Note: the PDK is modified. The flow below ran on IHP SG13G2 with a modified .lib file, in which the cells' delays, pin capacitances and power were randomly rescaled. The results are therefore not those of the original IHP SG13G2. The other PDK files (.lef, .gds, wire RC) are unchanged.

`config.mk`:
```
export PLATFORM = ihp-sg13g2
export DESIGN_NAME = com_fifo_out_path
export DESIGN_NICKNAME = d
export VERILOG_FILES = /design/src/rtl/com_fifo_out_path.sv
export SDC_FILE = /design/constraint.sdc
export NUM_CORES = 2
export LEC_CHECK = 0
export CAP_MARGIN = 40
export CORE_MARGIN = 17
export CORE_UTILIZATION = 40
export CTS_CLUSTER_DIAMETER = 60
export DETAILED_ROUTE_END_ITERATION = 10
export DONT_BUFFER_PORTS = 1
export LIB_FILES = /design/modified/sg13g2_stdcell_typ_1p20V_25C.lib
export MAX_ROUTING_LAYER = Metal4
export PLACE_DENSITY = 0.62
export SLEW_MARGIN = 20
export SYNTH_ARGS = -nofsm -noshare
export SYNTH_HDL_FRONTEND = slang
export SYNTH_SLANG_ARGS = --single-unit
export TNS_END_PERCENT = 50
```
`constraint.sdc`:
```
create_clock -name clk -period 1.8 [get_ports clk]
set_input_delay 0.09 -clock clk [delete_from_list [all_inputs] [get_ports clk]]
set_output_delay 0.09 -clock clk [all_outputs]
set_load 0.05 [all_outputs]
```
`src/rtl/com_fifo_out_path.sv`:
```
// Host COM receive path: 8N1 UART RX, length/CRC-8 framed packets into a
// byte FIFO, ACK/NAK on tx, and start/finish drain to the output stage.
module com_fifo_out_path #(
  parameter int CLKS_PER_BIT = 16,
  parameter int DEPTH        = 512,
  parameter int TIMEOUT_BITS = 40
) (
  input  logic       clk,
  input  logic       reset,
  input  logic       rx,
  output logic       tx,
  input  logic       rx_enable,
  input  logic       out_enable,
  input  logic       out_finish,
  output logic [7:0] out_data,
  output logic       out_start,
  output logic [7:0] crc,
  output logic [3:0] error,
  output logic       rx_finish,
  output logic       out_idle,
  output logic [9:0] fifo_count,
  output logic       fifo_empty,
  output logic       fifo_full
);
  localparam int AW   = (DEPTH > 1) ? $clog2(DEPTH) : 1;
  localparam int CW   = $clog2(CLKS_PER_BIT + 1);
  localparam int HALF = (CLKS_PER_BIT / 2 > 0) ? CLKS_PER_BIT / 2 : 1;
  localparam int TMO  = TIMEOUT_BITS * CLKS_PER_BIT;
  localparam int TW   = $clog2(TMO + 1);

  typedef enum logic [1:0] {R_IDLE, R_START, R_DATA, R_STOP} rx_st_t;
  typedef enum logic [2:0] {P_IDLE, P_PAYLOAD, P_CHECK, P_ACK, P_DONE} pk_st_t;
  typedef enum logic [1:0] {D_IDLE, D_READ, D_WAIT} dr_st_t;

  // CRC-8, poly 0x07, MSB first, one byte per call
  function automatic logic [7:0] crc8_byte(input logic [7:0] c, input logic [7:0] d);
    logic [7:0] x;
    x = c ^ d;
    for (int i = 0; i < 8; i++) x = x[7] ? ({x[6:0], 1'b0} ^ 8'h07) : {x[6:0], 1'b0};
    return x;
  endfunction

  logic          rx_s1_q, rx_s2_q, rx_s3_q;
  rx_st_t        rst_q;
  logic [CW-1:0] rcnt_q;
  logic [2:0]    rbit_q;
  logic [7:0]    rsh_q, rx_byte_q;
  logic          rx_vld_q, rx_ferr_q;
  pk_st_t        pst_q;
  logic [8:0]    len_q;
  logic [7:0]    crc_calc_q, crc_q;
  logic [3:0]    error_q;
  logic          rx_finish_q, wr_q, tx_q, ack_ld_q;
  logic [7:0]    wr_data_q;
  logic [8:0]    tx_sh_q;
  logic [3:0]    tx_bits_q;
  logic [CW-1:0] tcnt_q;
  logic [TW-1:0] tmo_q;
  logic [7:0]    mem [DEPTH];
  logic [AW-1:0] wptr_q, rptr_q;
  logic [9:0]    cnt_q;
  dr_st_t        dst_q;
  logic [7:0]    out_data_q;
  logic          out_start_q;

  logic fall, rx_sof, tmo_hit, rd, we, ovf;
  assign fall       = rx_s3_q & ~rx_s2_q;
  assign rx_sof     = (rst_q == R_IDLE) & fall;
  assign tmo_hit    = (tmo_q == TW'(TMO - 1));
  assign fifo_empty = (cnt_q == 10'd0);
  assign fifo_full  = (cnt_q == 10'(DEPTH));
  assign rd         = (dst_q == D_IDLE) & out_enable & ~fifo_empty;
  assign we         = wr_q & (~fifo_full | rd);
  assign ovf        = wr_q & fifo_full & ~rd;

  assign tx = tx_q;  assign out_data = out_data_q;  assign out_start = out_start_q;
  assign crc = crc_q;  assign error = error_q;  assign rx_finish = rx_finish_q;
  assign fifo_count = cnt_q;
  assign out_idle = (dst_q == D_IDLE) & fifo_empty;

  // 2-flop synchronizer plus one delay stage for falling-edge detection
  always_ff @(posedge clk or negedge reset)
    if (!reset) {rx_s1_q, rx_s2_q, rx_s3_q} <= 3'b111;
    else        {rx_s1_q, rx_s2_q, rx_s3_q} <= {rx, rx_s1_q, rx_s2_q};

  // UART byte receiver: edge start, mid-bit sampling, accept at mid-stop
  always_ff @(posedge clk or negedge reset)
    if (!reset) begin
      rst_q <= R_IDLE; rcnt_q <= '0; rbit_q <= '0; rsh_q <= '0;
      rx_byte_q <= '0; rx_vld_q <= 1'b0; rx_ferr_q <= 1'b0;
    end else begin
      rx_vld_q  <= 1'b0;
      rx_ferr_q <= 1'b0;
      case (rst_q)
        R_IDLE:  if (fall) begin rcnt_q <= '0; rst_q <= R_START; end
        R_START: if (rcnt_q == CW'(HALF - 1)) begin
                   rcnt_q <= '0; rbit_q <= '0;
                   rst_q  <= rx_s2_q ? R_IDLE : R_DATA;  // glitch: not a real start bit
                 end else rcnt_q <= rcnt_q + 1'b1;
        R_DATA:  if (rcnt_q == CW'(CLKS_PER_BIT - 1)) begin
                   rcnt_q <= '0;
                   rsh_q  <= {rx_s2_q, rsh_q[7:1]};
                   if (rbit_q == 3'd7) rst_q <= R_STOP;
                   rbit_q <= rbit_q + 1'b1;
                 end else rcnt_q <= rcnt_q + 1'b1;
        default: if (rcnt_q == CW'(CLKS_PER_BIT - 1)) begin
                   rcnt_q <= '0;
                   rst_q  <= R_IDLE;
                   if (rx_s2_q) begin rx_vld_q <= 1'b1; rx_byte_q <= rsh_q; end
                   else rx_ferr_q <= 1'b1;
                 end else rcnt_q <= rcnt_q + 1'b1;
      endcase
    end

  // Inter-byte timeout, restarted by each start bit while inside a packet
  always_ff @(posedge clk or negedge reset)
    if (!reset) tmo_q <= '0;
    else if (!(pst_q == P_PAYLOAD || pst_q == P_CHECK) || rx_sof || tmo_hit) tmo_q <= '0;
    else tmo_q <= tmo_q + 1'b1;

  // Packet FSM: length, payload into FIFO, CRC check, ACK/NAK transmit
  always_ff @(posedge clk or negedge reset)
    if (!reset) begin
      pst_q <= P_IDLE; len_q <= '0; crc_calc_q <= '0; crc_q <= '0; error_q <= '0;
      rx_finish_q <= 1'b0; wr_q <= 1'b0; wr_data_q <= '0; tx_q <= 1'b1; ack_ld_q <= 1'b0;
      tx_sh_q <= '1; tx_bits_q <= '0; tcnt_q <= '0;
    end else begin
      wr_q <= 1'b0;
      if (ovf) error_q[1] <= 1'b1;
      case (pst_q)
        P_IDLE:
          if (rx_enable && rx_vld_q) begin
            error_q <= '0; rx_finish_q <= 1'b0; crc_calc_q <= '0;
            len_q <= (rx_byte_q == 8'd0) ? 9'd256 : {1'b0, rx_byte_q};
            pst_q <= P_PAYLOAD;
          end else if (rx_enable && rx_ferr_q) begin
            error_q <= 4'b0001; rx_finish_q <= 1'b0; pst_q <= P_ACK; ack_ld_q <= 1'b1;
          end
        P_PAYLOAD, P_CHECK:
          if (rx_ferr_q) begin
            error_q[0] <= 1'b1; pst_q <= P_ACK; ack_ld_q <= 1'b1;
          end else if (tmo_hit) begin
            error_q[3] <= 1'b1; pst_q <= P_ACK; ack_ld_q <= 1'b1;
          end else if (rx_vld_q && pst_q == P_PAYLOAD) begin
            crc_calc_q <= crc8_byte(crc_calc_q, rx_byte_q);
            wr_q <= 1'b1; wr_data_q <= rx_byte_q;
            len_q <= len_q - 9'd1;
            if (len_q == 9'd1) pst_q <= P_CHECK;
          end else if (rx_vld_q) begin
            if (rx_byte_q != crc_calc_q) error_q[2] <= 1'b1;
            crc_q <= crc_calc_q; pst_q <= P_ACK; ack_ld_q <= 1'b1;
          end
        P_ACK:
          if (ack_ld_q) begin
            // start bit goes out now; shift reg holds data then stop
            ack_ld_q <= 1'b0; tx_q <= 1'b0; tcnt_q <= '0; tx_bits_q <= 4'd9;
            tx_sh_q <= {1'b1, (error_q == 4'd0) ? 8'h06 : 8'h15};
          end else if (tcnt_q == CW'(CLKS_PER_BIT - 1)) begin
            tcnt_q <= '0;
            if (tx_bits_q == 4'd0) begin pst_q <= P_DONE; rx_finish_q <= 1'b1; end
            else begin
              tx_q <= tx_sh_q[0]; tx_sh_q <= {1'b1, tx_sh_q[8:1]};
              tx_bits_q <= tx_bits_q - 4'd1;
            end
          end else tcnt_q <= tcnt_q + 1'b1;
        default:
          if (rx_sof || !rx_enable) pst_q <= P_IDLE;
      endcase
    end

  // FIFO storage (contents are don't-care once count is cleared)
  always_ff @(posedge clk)
    if (we) mem[wptr_q] <= wr_data_q;

  // FIFO pointers/occupancy and drain handshake FSM
  always_ff @(posedge clk or negedge reset)
    if (!reset) begin
      wptr_q <= '0; rptr_q <= '0; cnt_q <= '0;
      dst_q <= D_IDLE; out_data_q <= '0; out_start_q <= 1'b0;
    end else begin
      if (we) wptr_q <= wptr_q + 1'b1;
      if (rd) rptr_q <= rptr_q + 1'b1;
      cnt_q <= cnt_q + {9'd0, we} - {9'd0, rd};
      case (dst_q)
        D_IDLE: if (rd) begin out_data_q <= mem[rptr_q]; out_start_q <= 1'b1; dst_q <= D_READ; end
        D_READ: begin out_start_q <= 1'b0; dst_q <= D_WAIT; end
        default: if (out_finish) dst_q <= D_IDLE;
      endcase
    end
endmodule

```
`ihp-sg13g2_excerpts/config.mk`:
```
# From ihp-sg13g2/config.mk (excerpt)
# A value set with ?= is a default, which the design's own settings replace.
export DONT_USE_CELLS += \
sg13g2_lgcp_1 \
sg13g2_sighold \
sg13g2_slgcp_1 \
sg13g2_dfrbp_2
export CORE_MARGIN ?= 17.5
export PLACE_DENSITY ?= 0.65
export MIN_ROUTING_LAYER    ?= Metal2
export MAX_ROUTING_LAYER    ?= Metal5
```
`ihp-sg13g2_excerpts/tech.lef`:
```
# From ihp-sg13g2/lef/sg13g2_tech.lef (excerpt)
LAYER Metal1
  TYPE ROUTING ;
  DIRECTION HORIZONTAL ;
  PITCH 0.42 ;
  WIDTH 0.16 ;
END Metal1
LAYER Metal2
  TYPE ROUTING ;
  DIRECTION VERTICAL ;
  PITCH 0.48 ;
  WIDTH 0.20 ;
END Metal2
LAYER Metal3
  TYPE ROUTING ;
  DIRECTION HORIZONTAL ;
  PITCH 0.42 ;
  WIDTH 0.20 ;
END Metal3
LAYER Metal4
  TYPE ROUTING ;
  DIRECTION VERTICAL ;
  PITCH 0.48 ;
  WIDTH 0.20 ;
END Metal4
LAYER Metal5
  TYPE ROUTING ;
  DIRECTION HORIZONTAL ;
  PITCH 0.42 ;
  WIDTH 0.20 ;
END Metal5
# From ihp-sg13g2/lef/sg13g2_stdcell.lef (excerpt)
SITE CoreSite
  CLASS CORE ;
  SIZE 0.48 BY 3.78 ;
END CoreSite
```
`ihp-sg13g2_excerpts/setRC.tcl`:
```
# From ihp-sg13g2/setRC.tcl (excerpt)
# Resistance in kohm and capacitance in pF, per um of wire. Final timing uses extracted values instead.
set_layer_rc -layer Metal2 -resistance 2.53519E-03 -capacitance 1.69121E-04
set_layer_rc -layer Metal3 -resistance 1.54329E-03 -capacitance 1.82832E-04
set_layer_rc -layer Metal4 -resistance 6.31424E-04 -capacitance 1.66454E-04
set_layer_rc -layer Metal5 -resistance 6.84051E-04 -capacitance 8.57431E-05
set_wire_rc -signal -resistance 2.07259E-03 -capacitance 1.73072E-04
set_wire_rc -clock -resistance 2.48603E-03 -capacitance 1.44812E-04
```
`ihp-sg13g2_excerpts/modified/cells.lib`:
```
/* modified .lib (not the original values) */
/* Excerpt of the modified library that the flow read. Cells: for some kinds of gate, the type with
   the most instances after synthesis. Some cells of the worst setup path after synthesis are
   included. Some of that path's arcs have their delay table, with only the index points near the
   path's slews and loads. Where several tables fit an arc's edges, the slowest sets its delay;
   tables that set no delay on this path are left out. The other tables are samples, cut to their
   first index points. Other cells, attributes and tables are omitted. */
/* /design/modified/sg13g2_stdcell_typ_1p20V_25C.lib (modified) */
library (sg13g2_stdcell_typ_1p20V_25C) {
  delay_model : table_lookup;
  capacitive_load_unit (1,pf);
  leakage_power_unit : "1pW";
  time_unit : "1ns";
  voltage_unit : "1V";
  input_threshold_pct_fall : 50;
  input_threshold_pct_rise : 50;
  nom_voltage : 1.2;
  output_threshold_pct_fall : 50;
  output_threshold_pct_rise : 50;
  slew_lower_threshold_pct_fall : 20;
  slew_lower_threshold_pct_rise : 20;
  slew_upper_threshold_pct_fall : 80;
  slew_upper_threshold_pct_rise : 80;
  power_lut_template (POWER_7x7ds1) {
    variable_1 : input_transition_time;
    variable_2 : total_output_net_capacitance;
  }
  lu_table_template (TIMING_DELAY_7x7ds1) {
    variable_1 : input_net_transition;
    variable_2 : total_output_net_capacitance;
  }
  power_lut_template (passive_POWER_7x1ds1) {
    variable_1 : input_transition_time;
  }
  cell (sg13g2_a21o_1) {
    area : 12.7008;
    pin (X) {
      direction : "output";
      function : "((A1*A2)+B1)";
      timing () {
        related_pin : "A1";
        timing_sense : positive_unate;
        timing_type : combinational;
        when : "!B1";
        cell_rise (TIMING_DELAY_7x7ds1) {
          index_1 ("0.3294, 0.6408");
          index_2 ("0.001, 0.0234");
          values ( \
            "0.18131, 0.25535", \
            "0.234694, 0.313936" \
          );
        }
      }
    }
    pin (A1) {
      direction : "input";
      capacitance : 0.00334262;
      rise_capacitance : 0.00333328;
      fall_capacitance : 0.00335198;
    }
    pin (A2) {
      direction : "input";
      capacitance : 0.00345303;
      rise_capacitance : 0.00350721;
      fall_capacitance : 0.00339883;
    }
    pin (B1) {
      direction : "input";
      capacitance : 0.0032369;
      rise_capacitance : 0.00331603;
      fall_capacitance : 0.00315779;
    }
  }
  cell (sg13g2_a22oi_1) {
    area : 10.8486;
    cell_leakage_power : 162.472;
    pin (Y) {
      direction : "output";
      function : "!((A1*A2)+(B1*B2))";
    }
    pin (A1) {
      direction : "input";
      capacitance : 0.00381744;
      rise_capacitance : 0.0037891;
      fall_capacitance : 0.00384578;
    }
    pin (A2) {
      direction : "input";
      capacitance : 0.0038077;
      rise_capacitance : 0.00387088;
      fall_capacitance : 0.00374453;
    }
    pin (B1) {
      direction : "input";
      capacitance : 0.00373658;
      rise_capacitance : 0.00390531;
      fall_capacitance : 0.00356786;
    }
    pin (B2) {
      direction : "input";
      capacitance : 0.00370893;
      rise_capacitance : 0.00378691;
      fall_capacitance : 0.00363096;
    }
  }
  cell (sg13g2_and2_1) {
    area : 9.072;
    cell_leakage_power : 136.234;
    pin (X) {
      direction : "output";
      function : "(A*B)";
      timing () {
        related_pin : "A";
        timing_sense : positive_unate;
        timing_type : combinational;
        cell_rise (TIMING_DELAY_7x7ds1) {
          index_1 ("0.0186, 0.0966");
          index_2 ("0.001, 0.0234");
          values ( \
            "0.0643086, 0.13103", \
            "0.0955326, 0.163198" \
          );
        }
      }
    }
    pin (A) {
      direction : "input";
      capacitance : 0.0033816;
      rise_capacitance : 0.00338401;
      fall_capacitance : 0.00337918;
    }
    pin (B) {
      direction : "input";
      capacitance : 0.00337304;
      rise_capacitance : 0.00344403;
      fall_capacitance : 0.00330204;
    }
  }
  cell (sg13g2_buf_1) {
    area : 7.2576;
    cell_leakage_power : 154.444;
    pin (X) {
      direction : "output";
      function : "A";
      internal_power () {
        related_pin : "A";
        rise_power (POWER_7x7ds1) {
          index_1 ("0.0186, 0.0966, 0.174");
          index_2 ("0.001, 0.0234");
          values ( \
            "0.00645729, 0.00692059", \
            "0.00615065, 0.00653039", \
            "0.00619358, 0.00647215" \
          );
        }
      }
    }
    pin (A) {
      direction : "input";
      capacitance : 0.0024671;
      rise_capacitance : 0.00249908;
      fall_capacitance : 0.00243511;
    }
  }
  cell (sg13g2_buf_8) {
    area : 23.5872;
    pin (X) {
      direction : "output";
      function : "A";
      timing () {
        related_pin : "A";
        timing_sense : positive_unate;
        timing_type : combinational;
        cell_fall (TIMING_DELAY_7x7ds1) {
          index_1 ("0.0186, 0.0966, 0.174");
          index_2 ("0.001, 0.1872");
          values ( \
            "0.0466502, 0.0951522", \
            "0.0741465, 0.123544", \
            "0.0924534, 0.143452" \
          );
        }
      }
    }
    pin (A) {
      direction : "input";
      capacitance : 0.0093367;
      rise_capacitance : 0.00949265;
      fall_capacitance : 0.00918076;
    }
  }
  cell (sg13g2_dfrbpq_1) {
    area : 48.9888;
    cell_leakage_power : 602.409;
    pin (Q) {
      direction : "output";
      function : "IQ";
      timing () {
        related_pin : "CLK";
        timing_sense : non_unate;
        timing_type : rising_edge;
        cell_fall (TIMING_DELAY_7x7ds1) {
          index_1 ("0.0186, 0.0966, 0.174");
          index_2 ("0.039, 0.0648");
          values ( \
            "0.224233, 0.27679", \
            "0.259075, 0.311605", \
            "0.282273, 0.334787" \
          );
        }
      }
    }
    pin (CLK) {
      direction : "input";
      capacitance : 0.00271429;
      rise_capacitance : 0.00290996;
      fall_capacitance : 0.002486;
      internal_power () {
        rise_power (passive_POWER_7x1ds1) {
          index_1 ("0.0186, 0.0966");
          values ( \
            "0.0134771, 0.0130058" \
          );
        }
      }
    }
    pin (D) {
      direction : "input";
      capacitance : 0.00139123;
      rise_capacitance : 0.00138134;
      fall_capacitance : 0.00140113;
    }
    pin (RESET_B) {
      direction : "input";
      capacitance : 0.00498493;
      rise_capacitance : 0.00499466;
      fall_capacitance : 0.00497681;
    }
    ff (IQ,IQN) {
      clear : "RESET_B'";
      clocked_on : "CLK";
      next_state : "D";
    }
  }
  cell (sg13g2_inv_1) {
    area : 5.4432;
    cell_leakage_power : 78.754;
    pin (Y) {
      direction : "output";
      function : "!(A)";
      timing () {
        related_pin : "A";
        timing_sense : negative_unate;
        timing_type : combinational;
        cell_rise (TIMING_DELAY_7x7ds1) {
          index_1 ("0.0186, 0.0966, 0.174");
          index_2 ("0.001, 0.0234");
          values ( \
            "0.0222099, 0.0916887", \
            "0.0430201, 0.137569", \
            "0.053416, 0.173912" \
          );
        }
      }
    }
    pin (A) {
      direction : "input";
      capacitance : 0.0028101;
      rise_capacitance : 0.00286082;
      fall_capacitance : 0.0027594;
    }
  }
  cell (sg13g2_mux2_1) {
    area : 18.144;
    cell_leakage_power : 339.948;
    pin (X) {
      direction : "output";
      function : "(!S*A0)+(S*A1)";
      timing () {
        related_pin : "S";
        timing_sense : negative_unate;
        timing_type : combinational;
        when : "(A0 * !A1)";
        cell_fall (TIMING_DELAY_7x7ds1) {
          index_1 ("0.0186, 0.0966, 0.174");
          index_2 ("0.001, 0.0234, 0.039");
          values ( \
            "0.134449, 0.198543, 0.233587", \
            "0.166832, 0.230857, 0.266019", \
            "0.187468, 0.251378, 0.286684" \
          );
        }
      }
      internal_power () {
        related_pin : "S";
        rise_power (POWER_7x7ds1) {
          index_1 ("0.0186, 0.0966");
          index_2 ("0.001, 0.0234, 0.039");
          values ( \
            "0.00853216, 0.00888993, 0.00891578", \
            "0.0084463, 0.00878593, 0.00884082" \
          );
        }
      }
    }
    pin (A0) {
      direction : "input";
      capacitance : 0.00386496;
      rise_capacitance : 0.00392398;
      fall_capacitance : 0.00380593;
    }
    pin (A1) {
      direction : "input";
      capacitance : 0.00400961;
      rise_capacitance : 0.00406839;
      fall_capacitance : 0.00395082;
    }
    pin (S) {
      direction : "input";
      capacitance : 0.00701993;
      rise_capacitance : 0.00708426;
      fall_capacitance : 0.0069556;
    }
  }
  cell (sg13g2_nand2_1) {
    area : 7.2576;
    cell_leakage_power : 87.7452;
    pin (Y) {
      direction : "output";
      function : "!(A*B)";
    }
    pin (A) {
      direction : "input";
      capacitance : 0.00406916;
      rise_capacitance : 0.00412797;
      fall_capacitance : 0.00401035;
    }
    pin (B) {
      direction : "input";
      capacitance : 0.00419915;
      rise_capacitance : 0.0043654;
      fall_capacitance : 0.00403288;
    }
  }
  cell (sg13g2_nand3_1) {
    area : 9.072;
    pin (Y) {
      direction : "output";
      function : "!(A*B*C)";
      timing () {
        related_pin : "C";
        timing_sense : negative_unate;
        timing_type : combinational;
        cell_rise (TIMING_DELAY_7x7ds1) {
          index_1 ("0.0186, 0.0966");
          index_2 ("0.001, 0.0234");
          values ( \
            "0.0357807, 0.109319", \
            "0.0703991, 0.159135" \
          );
        }
      }
    }
    pin (A) {
      direction : "input";
      capacitance : 0.00406048;
      rise_capacitance : 0.00411119;
      fall_capacitance : 0.00400976;
    }
    pin (B) {
      direction : "input";
      capacitance : 0.00424338;
      rise_capacitance : 0.00439202;
      fall_capacitance : 0.00409474;
    }
    pin (C) {
      direction : "input";
      capacitance : 0.00420063;
      rise_capacitance : 0.00437135;
      fall_capacitance : 0.00402991;
    }
  }
  cell (sg13g2_nor2_1) {
    area : 7.2576;
    cell_leakage_power : 141.799;
    pin (Y) {
      direction : "output";
      function : "!(A+B)";
    }
    pin (A) {
      direction : "input";
      capacitance : 0.00398329;
      rise_capacitance : 0.00394596;
      fall_capacitance : 0.00402063;
    }
    pin (B) {
      direction : "input";
      capacitance : 0.00382397;
      rise_capacitance : 0.00392053;
      fall_capacitance : 0.0037274;
    }
  }
  cell (sg13g2_nor2_2) {
    area : 10.8864;
    pin (Y) {
      direction : "output";
      function : "!(A+B)";
      timing () {
        related_pin : "B";
        timing_sense : negative_unate;
        timing_type : combinational;
        cell_fall (TIMING_DELAY_7x7ds1) {
          index_1 ("0.0186, 0.0966, 0.174");
          index_2 ("0.0234, 0.039");
          values ( \
            "0.0380883, 0.0520439", \
            "0.0696398, 0.087552", \
            "0.0902912, 0.113203" \
          );
        }
      }
    }
    pin (A) {
      direction : "input";
      capacitance : 0.00760235;
      rise_capacitance : 0.00754246;
      fall_capacitance : 0.00766224;
    }
    pin (B) {
      direction : "input";
      capacitance : 0.00734166;
      rise_capacitance : 0.00753397;
      fall_capacitance : 0.00714934;
    }
  }
  cell (sg13g2_o21ai_1) {
    area : 9.072;
    cell_leakage_power : 264.678;
    pin (Y) {
      direction : "output";
      function : "!((A1+A2)*B1)";
      timing () {
        related_pin : "A1";
        timing_sense : negative_unate;
        timing_type : combinational;
        cell_rise (TIMING_DELAY_7x7ds1) {
          index_1 ("0.0186, 0.0966, 0.174");
          index_2 ("0.001, 0.0234, 0.039");
          values ( \
            "0.0795414, 0.266116, 0.393871", \
            "0.113464, 0.304678, 0.43277", \
            "0.135522, 0.33768, 0.466241" \
          );
        }
      }
    }
    pin (A1) {
      direction : "input";
      capacitance : 0.00482132;
      rise_capacitance : 0.00495378;
      fall_capacitance : 0.00468886;
    }
    pin (A2) {
      direction : "input";
      capacitance : 0.00477706;
      rise_capacitance : 0.00504438;
      fall_capacitance : 0.00450973;
    }
    pin (B1) {
      direction : "input";
      capacitance : 0.00458977;
      rise_capacitance : 0.00471846;
      fall_capacitance : 0.00446109;
    }
  }
  cell (sg13g2_or2_1) {
    area : 9.072;
    cell_leakage_power : 162.002;
    pin (X) {
      direction : "output";
      function : "(A+B)";
    }
    pin (A) {
      direction : "input";
      capacitance : 0.00261688;
      rise_capacitance : 0.00260686;
      fall_capacitance : 0.00262688;
    }
    pin (B) {
      direction : "input";
      capacitance : 0.00243495;
      rise_capacitance : 0.0024899;
      fall_capacitance : 0.00237999;
    }
  }
  cell (sg13g2_or4_1) {
    area : 14.5152;
    pin (X) {
      direction : "output";
      function : "(A+B+C+D)";
      timing () {
        related_pin : "A";
        timing_sense : positive_unate;
        timing_type : combinational;
        cell_fall (TIMING_DELAY_7x7ds1) {
          index_1 ("0.0186, 0.0966");
          index_2 ("0.001, 0.0234, 0.039");
          values ( \
            "0.128564, 0.188571, 0.216905", \
            "0.146632, 0.206625, 0.235454" \
          );
        }
      }
    }
    pin (A) {
      direction : "input";
      capacitance : 0.00274312;
      rise_capacitance : 0.00275708;
      fall_capacitance : 0.00272916;
    }
    pin (B) {
      direction : "input";
      capacitance : 0.00264698;
      rise_capacitance : 0.00268419;
      fall_capacitance : 0.00260978;
    }
    pin (C) {
      direction : "input";
      capacitance : 0.00261225;
      rise_capacitance : 0.00266629;
      fall_capacitance : 0.00255823;
    }
    pin (D) {
      direction : "input";
      capacitance : 0.00252523;
      rise_capacitance : 0.00263576;
      fall_capacitance : 0.00241469;
    }
  }
  cell (sg13g2_tiehi) {
    area : 7.2576;
    cell_leakage_power : 98.1317;
    pin (L_HI) {
      direction : "output";
      function : "1";
    }
  }
  cell (sg13g2_xnor2_1) {
    area : 14.5152;
    cell_leakage_power : 280.464;
    pin (Y) {
      direction : "output";
      function : "!(A^B)";
      timing () {
        related_pin : "A";
        timing_sense : non_unate;
        timing_type : combinational;
        cell_rise (TIMING_DELAY_7x7ds1) {
          index_1 ("0.0186, 0.0966, 0.174");
          index_2 ("0.001, 0.0234");
          values ( \
            "0.041885, 0.14354", \
            "0.0630921, 0.168309", \
            "0.0762663, 0.189703" \
          );
        }
      }
    }
    pin (A) {
      direction : "input";
      capacitance : 0.00556557;
      rise_capacitance : 0.00559843;
      fall_capacitance : 0.00553271;
    }
    pin (B) {
      direction : "input";
      capacitance : 0.00503743;
      rise_capacitance : 0.00505851;
      fall_capacitance : 0.00501634;
    }
  }
}
```
Results with the modified .lib:
Word level (Yosys, flattened, before mapping):

Memory sizes are Yosys's and may differ from the RTL's. A register that Yosys moved wholly into a read port is not among the register bits.
Cells that the tools add are included.

* output and inout bits: 36
* RAM bits: 4096
* bits in registers: 134
* ROM bits: 0
* latch bits: 0
* memories: 1
* logic and storage cells: 254

Memories
* mem: depth 512, width 8, rd ports 1, clocked after memory_dff 1, write ports 1, line 59 `logic [7:0] mem [DEPTH];`

* bitwise operators: 26
* divide/modulo/power cells: 0
* shift operators: 0
* multipliers: 0
* reductions and logical operators: 45
* eq/ne operators: 39
* magnitude comparators: 0
* add/sub/neg operators: 10
* mux-type cells: 101

Operators by type and width (count)
* 9-bit 2-to-1 mux: 8
* 3-bit 2-to-1 mux: 21
* 2-bit inequality test, second input constant: 20
* 1-bit 2-to-1 mux: 35
* 8-bit 2-to-1 mux: 4
* 5-bit 2-to-1 mux: 6
* 5-bit AND reduction: 5
* 3-bit NOT: 8
* 10-bit equality test, second input constant: 2
* 4-bit 2-to-1 mux: 5
* 9-bit by 1-bit adder with 9-bit output, second input constant: 2
* 2-bit 2-to-1 mux: 9
* 9-bit case mux with 2 select lines: 1
* 8-bit case mux with 2 select lines: 1
* 7-bit AND reduction: 2
* 3-bit AND reduction: 4
* 10-bit by 1-bit adder with 10-bit output: 1
* 10-bit by 1-bit adder with 10-bit output, second input constant: 1
* 5-bit by 1-bit adder with 5-bit output, second input constant: 2
* 5-bit by 4-bit equality test with 1-bit output, second input constant: 2
* 10-bit logical NOT: 1
* 10-bit 2-to-1 mux: 1
* 5-bit inequality test, second input constant: 2
* 5-bit case mux with 2 select lines: 1
* 38 further kinds: 77

Depth between registers and ports, before layout:

* depth in word-level cells: 21
* gate-level depth with buffers: 16

Worst setup path before layout:

Ideal clock, no wire load.

* path kind: flip-flop to flip-flop
* start: reg cnt_q[4], in the netlist fifo_count[4]
* end: mem mem[133][0]
* arrival: 1839 ps
* stages on the path, launching flop included: 16
* period minus slack after synthesis: 1951 ps
* path slack: -151 ps
* required time: 1688 ps
* library setup time: 112 ps
* path through: dfrbpq_1 buf_8 or4_1 buf_4 nor4_2 a21o_1 buf_8 nor2_2 nand3_1 buf_4 nor3_2 buf_4 buf_8 nand2_2 buf_4 mux2_1

RTL lines
* from (decl): line 61 `logic [9:0] cnt_q;`
* from (signal assigned): line 183 `cnt_q <= cnt_q + {9'd0, we} - {9'd0, rd};`
* 10-bit equality test: line 71 `assign fifo_full = (cnt_q == 10'(DEPTH));`
* named net fifo_full: line 23 `output logic fifo_full`
* 1-bit NOT: line 73 `assign we = wr_q & (~fifo_full | rd);`
* 1-bit bitwise OR: line 73
* 1-bit AND: line 73
* 1-bit 2-to-1 mux: line 173 `if (we) mem[wptr_q] <= wr_data_q;`
* 1-bit 2-to-1 mux (not written as such): line 173
* to (decl): line 59

The timed path passes the listed nets, and every way through them passes these cells.

Use of the excerpt's cells after synthesis:

Cells by type
* mux2_1: count 4312, area of all instances 78236.9 um2
* dfrbpq_1: count 4237, area of all instances 207565.5 um2
* buf_1: count 625, area of all instances 4536.0 um2
* nor2_1: count 414, area of all instances 3004.6 um2
* o21ai_1: count 390, area of all instances 3538.1 um2
* nand2_1: count 354, area of all instances 2569.2 um2
* buf_8: count 342, area of all instances 8066.8 um2
* a22oi_1: count 155, area of all instances 1681.5 um2
* nand3_1: count 132, area of all instances 1197.5 um2
* nor2_2: count 77, area of all instances 838.3 um2
* xnor2_1: count 58, area of all instances 841.9 um2
* and2_1: count 55, area of all instances 499.0 um2
* a21o_1: count 45, area of all instances 571.5 um2
* inv_1: count 43, area of all instances 234.1 um2
* or2_1: count 33, area of all instances 299.4 um2
* or4_1: count 15, area of all instances 217.7 um2
* tiehi: count 1, area of all instances 7.3 um2
* other types (22): count 2643, area of all instances 55400.9 um2
* total: count 13931, area of all instances 369306.2 um2

Slew, load and delay along the worst setup path after synthesis:

Ideal clock, no wire load.

* path kind: flip-flop to flip-flop
* launch clock arrival: 0.0000 ns

Arcs
* dfrbpq_1: timing arc CLK to Q, transitions rise to fall, slew at the input 0.0000 ns, fanout 2, load 0.0592 pF, cell delay 0.2570 ns
* buf_8: timing arc A to X, transitions fall to fall, slew at the input 0.1704 ns, fanout 6, load 0.0226 pF, cell delay 0.0975 ns
* or4_1: timing arc A to X, transitions fall to fall, slew at the input 0.0223 ns, fanout 1, load 0.0039 pF, cell delay 0.1371 ns
* buf_4: timing arc A to X, transitions fall to fall, slew at the input 0.0309 ns, fanout 3, load 0.0172 pF, cell delay 0.0589 ns
* nor4_2: timing arc C to Y, transitions fall to rise, slew at the input 0.0211 ns, fanout 4, load 0.0616 pF, cell delay 0.3641 ns
* a21o_1: timing arc A1 to X, transitions rise to rise, slew at the input 0.4505 ns, fanout 1, load 0.0095 pF, cell delay 0.2309 ns
* buf_8: timing arc A to X, transitions rise to rise, slew at the input 0.0634 ns, fanout 9, load 0.0459 pF, cell delay 0.0705 ns
* nor2_2: timing arc B to Y, transitions rise to fall, slew at the input 0.0280 ns, fanout 6, load 0.0264 pF, cell delay 0.0447 ns
* nand3_1: timing arc C to Y, transitions fall to rise, slew at the input 0.0476 ns, fanout 1, load 0.0042 pF, cell delay 0.0600 ns
* buf_4: timing arc A to X, transitions rise to rise, slew at the input 0.0597 ns, fanout 5, load 0.0218 pF, cell delay 0.0814 ns
* nor3_2: timing arc C to Y, transitions rise to fall, slew at the input 0.0299 ns, fanout 1, load 0.0039 pF, cell delay 0.0228 ns
* buf_4: timing arc A to X, transitions fall to fall, slew at the input 0.0223 ns, fanout 7, load 0.0334 pF, cell delay 0.0642 ns
* buf_8: timing arc A to X, transitions fall to fall, slew at the input 0.0296 ns, fanout 10, load 0.0772 pF, cell delay 0.0704 ns
* nand2_2: timing arc B to Y, transitions fall to rise, slew at the input 0.0328 ns, fanout 1, load 0.0042 pF, cell delay 0.0386 ns
* buf_4: timing arc A to X, transitions rise to rise, slew at the input 0.0314 ns, fanout 8, load 0.0567 pF, cell delay 0.0912 ns
* mux2_1: timing arc S to X, transitions rise to fall, slew at the input 0.0534 ns, fanout 1, load 0.0014 pF, cell delay 0.1501 ns

* arrival: 1.8394 ns
* required time: 1.6879 ns
* path slack: -0.1515 ns

Results with the modified .lib:
==> metrics.md <==
| Metric | Value |
|---|---|
| Hold Slack | `177.3 ps` |
| Vias per cell | `6.141` |
| Unrepaired setup endpoints after global routing | `yes` |
| Clk slew on worst S/H paths | `20 ps` |
| Number of synthesized register bits | `4237` |
| Status | `complete, but fails checks` |
| Final WL | `900.6 mm` |
| Mapped Cells | `13.93k` |
| Nets@finish | `20.56k` |
| Simple-gate area share of the yosys netlist | `4.205%` |
| Slack of the critical path | `-663.3 ps` |
| Fmax | `406.0 MHz` |
| Setup crit start kind | `flip-flop` |
| First-pass GRT wire length | `1249 mm` |
| Grt ovf | `0` |
| Row Count | `253` |
| Drt wl/cell | `43.28 um` |
| Clock Power Share | `33.0%` |
| Area growth from synthesis to layout | `24.42%` |
| Metal4 WL | `24.45 mm` |
| Relative slew slack | `73.36%` |
| Die area | `989800 um2` |
| Sequential power share | `45.9%` |
| Switching part of the total power | `20.19%` |
| Ys Warns | `1` |
| Post-synthesis compound-gate area fraction | `2.459%` |
| CTS H-tree lvls | `7` |
| Wl on Metal2 | `444.1 mm` |
| Final Hold Fails | `0` |
| CP arrival | `2760 ps` |
| Post-Syn Area | `369300 um2` |
| Largest net degree at the start of global routing | `123` |
| Via count | `127.8k` |
| Residual DRC count | `0` |
| Largest family of logic cells by synthesized area | `multiplexers` |
| Max Root-Sink Buffers | `5` |
| Placed insts | `19.65k` |
| Core area | `918500 um2` |
| CP max stage delay | `540 ps` |
| HP Class | `reg -> reg` |
| Post-Layout Cell Count | `20.81k` |
| Post-synthesis mux area share | `30.80%` |
| Crit path max fanout | `8` |
| Worst clock skew | `31.87 ps` |
| CTS tree | `done` |
| TritonCTS Sinks | `4237` |
| Most common cell after layout, fill and taps aside | `mux2_1` |
| Antenna-violating nets left | `0` |
| Synthesized area per cell | `26.51 um2` |
| Gate power share | `21.1%` |
| Peak supply drop | `0.01824 V` |
| Root Buffer | `buf_16` |
| Final min period | `2463 ps` |
| Worst-path cell chain | `buf_8 -> buf_8 -> buf_16 -> buf_2 -> buf_4 -> buf_1 -> mux4_1 -> mux2_2 -> a22oi_1 -> nand3_1 -> buf_4 -> a221oi_1 -> buf_2 -> a221oi_1` |
| Internal Power | `274.3 mW` |
| Critical Path Sink Type | `flip-flop` |
| Net switching power | `69.40 mW` |
| Worst Path Required | `2100 ps` |
| Initial antenna violation count | `20` |
| Max-fanout violation count | `4` |
| Tightest Pin Transition | `667.9 ps` |
| Initial core utilization | `40.21%` |
| DR pass1 iterations | `5` |
| Yosys cell types | `39` |
| IO Pins | `42` |
| Cell Pwr Density | `748.0 nW/um2` |
| Failing checks | `max-fanout violations, negative setup slack` |
| Count of pins over their slew limit | `0` |
| Overall power | `343.7 mW` |
| Finish-stage setup viols | `8` |
| Drt first-iter violations | `7174` |
| Tapcells | `0` |
| RD Place Congestion | `0.6067` |
| Commonest cells after routing, fill and taps aside | `mux2_1, dfrbpq_1, tiehi, buf_1, buf_2` |
| Fraction of layout cells with a size suffix above 1 | `16.35%` |
| Die X | `994.9 um` |
| Main flop type after synthesis | `dfrbpq_1` |
| DIE HEIGHT | `994.9 um` |
| Seq/Total Area, Yosys | `56.20%` |
| Slowest cell on the critical path | `a221oi_1` |
| Final worst-path cycle share | `136.8%` |
| Metal3 WL post-DR | `432.0 mm` |
| PortBufs | `0` |
| Max cap viols | `0` |
| Filler cell count | `48.00k` |
| Critical path class | `reg -> reg` |
| Vias in the first global route | `137.2k` |
| Leak | `52540 nW` |
| WP buf/inv | `8` |
| Xor/xnor share of the synthesized area | `0.2712%` |
| GRT Total Usage | `15.61%` |
| Top Family by Delay on Critical Path | `buffers and inverters` |
| Post-detail-place hpwl | `683.9 mm` |
| Total CTS buffers | `777` |
| Clock Latency Late Sink | `450 ps` |
cells by family after synthesis:
group | after synthesis
other | 1
and+or+nand+nor | 1771
xor gates and xnor gates | 69
buffers and inverters | 1735
AOI/OAI and AO/OA | 874
muxes | 5244
DFF | 4237
metal layers:
metal	global-route usage, %	vias to the layer above	share of wire, %
Metal1	-	64270	-
Metal2	25.63	61260	49
Metal3	19.93	2249	48
Metal4	0.2867	0	2.7
Metal5	-	-	0
through the flow:
step	cell area (um2)	setup WS, ps	utilization (%)	setup TNS, ps
final	459500	-663.3	50.03	-4057
after global routing	459500	-774.7	50.03	-5519
after CTS	458300	-628.0	49.90	-43960
after detailed placement	416400	-852.5	45.33	-12120
after global placement	416300	-849.0	45.32	-11900
after floorplan	399500	-60.47	-	-122870
registers in the layout, indices dropped and copies added (netlist names), 4 cells and up:
name and cells:
error 4, wr_data_q 8, out_data 8, crc 8, tx_sh_q 8, rptr_q 9
tx_bits_q 4, len_q 9, wptr_q 9, tmo_q 10, crc_calc_q 8, rsh_q 8
mem 4096, rcnt_q 5, tcnt_q 5, fifo_count 10, rx_byte_q 8
what timing repair did:
action,4_1_cts,5_1_grt
setup buffers,45,43
pin swaps,76,56
endpoints found under the setup margin,387,667
hold buffers,12,0
hold endpoints to repair,160,0
gates resized for setup,131,101
worst register-to-register path, stage delays in order (launching register included):
cell	delay, ps
dfrbpq_2	180
buf_8	80
buf_8	60
buf_16	50
buf_2	90
buf_4	110
buf_1	150
mux4_1	170
mux2_2	160
a22oi_1	100
nand3_1	280
buf_4	110
a221oi_1	540
buf_2	170
a221oi_1	60
Yosys cell counts, types with 10 or more instances:
library cell / count / area, um2
xnor2_1: 58 / 841.9
nand2_2: 135 / 1470
mux2_1: 4312 / 78240
or4_1: 15 / 217.7
and2_1: 55 / 499.0
buf_2: 206 / 1869
nand2b_1: 283 / 2567
or3_1: 10 / 127.0
inv_1: 43 / 234.1
dfrbpq_1: 4237 / 207600
buf_1: 625 / 4536
nor2_1: 414 / 3005
and4_1: 14 / 203.2
a22oi_1: 155 / 1682
a221oi_1: 131 / 1901
nand2_1: 354 / 2569
a21o_1: 45 / 571.5
nor2b_1: 63 / 571.5
o21ai_1: 390 / 3538
buf_8: 342 / 8067
nand4_1: 60 / 653.2
nor2_2: 77 / 838.3
buf_4: 510 / 7403
nand3_1: 132 / 1198
a21oi_1: 153 / 1388
xor2_1: 11 / 159.7
or2_1: 33 / 299.4
nor3_1: 79 / 716.7
nor4_1: 27 / 293.9
mux4_1: 932 / 35510
final cells by class:
class / instances / area [um2] / area share, %
antenna: 2 / 10.89 / 0.002369
clock buffer: 957 / 39720 / 8.643
clock inverter: 70 / 569.7 / 0.1240
inverter: 47 / 274.0 / 0.05962
multi-input combinational: 7958 / 139600 / 30.39
sequential: 4237 / 207600 / 45.18
tie: 4096 / 29730 / 6.469
timing repair buffer: 3439 / 41980 / 9.136
power groups by stage:
stage	Clock, mW	Combinational [mW]	Sequential [mW]
detailed placement	0	69.7	159
finish	114	72.5	158
global route	117	75.3	158
floorplan	0	44.6	159
CTS	113	71.4	158
global placement	0	69.8	159
path summary, 6_finish.rpt:
kind / endpoint / start / cells after the start / slack, ps
hold / removal: rx_s2_q$_DFF_PN1_ / rx_s1_q$_DFF_PN1_ / 0 / 180
hold reg to reg: rx_s2_q$_DFF_PN1_ / rx_s1_q$_DFF_PN1_ / 0 / 180
setup / recovery: out_data[7]$_DFFE_PN0P_ / rptr_q[1]$_DFFE_PN0P_ / 14 / -660
min in group asynchronous: wptr_q[7]$_DFFE_PN0P_ / reset / 1 / 310
max in group asynchronous: rcnt_q[4]$_DFFE_PN0P_ / reset / 6 / 460
setup reg to reg: out_data[7]$_DFFE_PN0P_ / rptr_q[1]$_DFFE_PN0P_ / 14 / -660
Note: power is estimated with default switching activity, not from simulation.
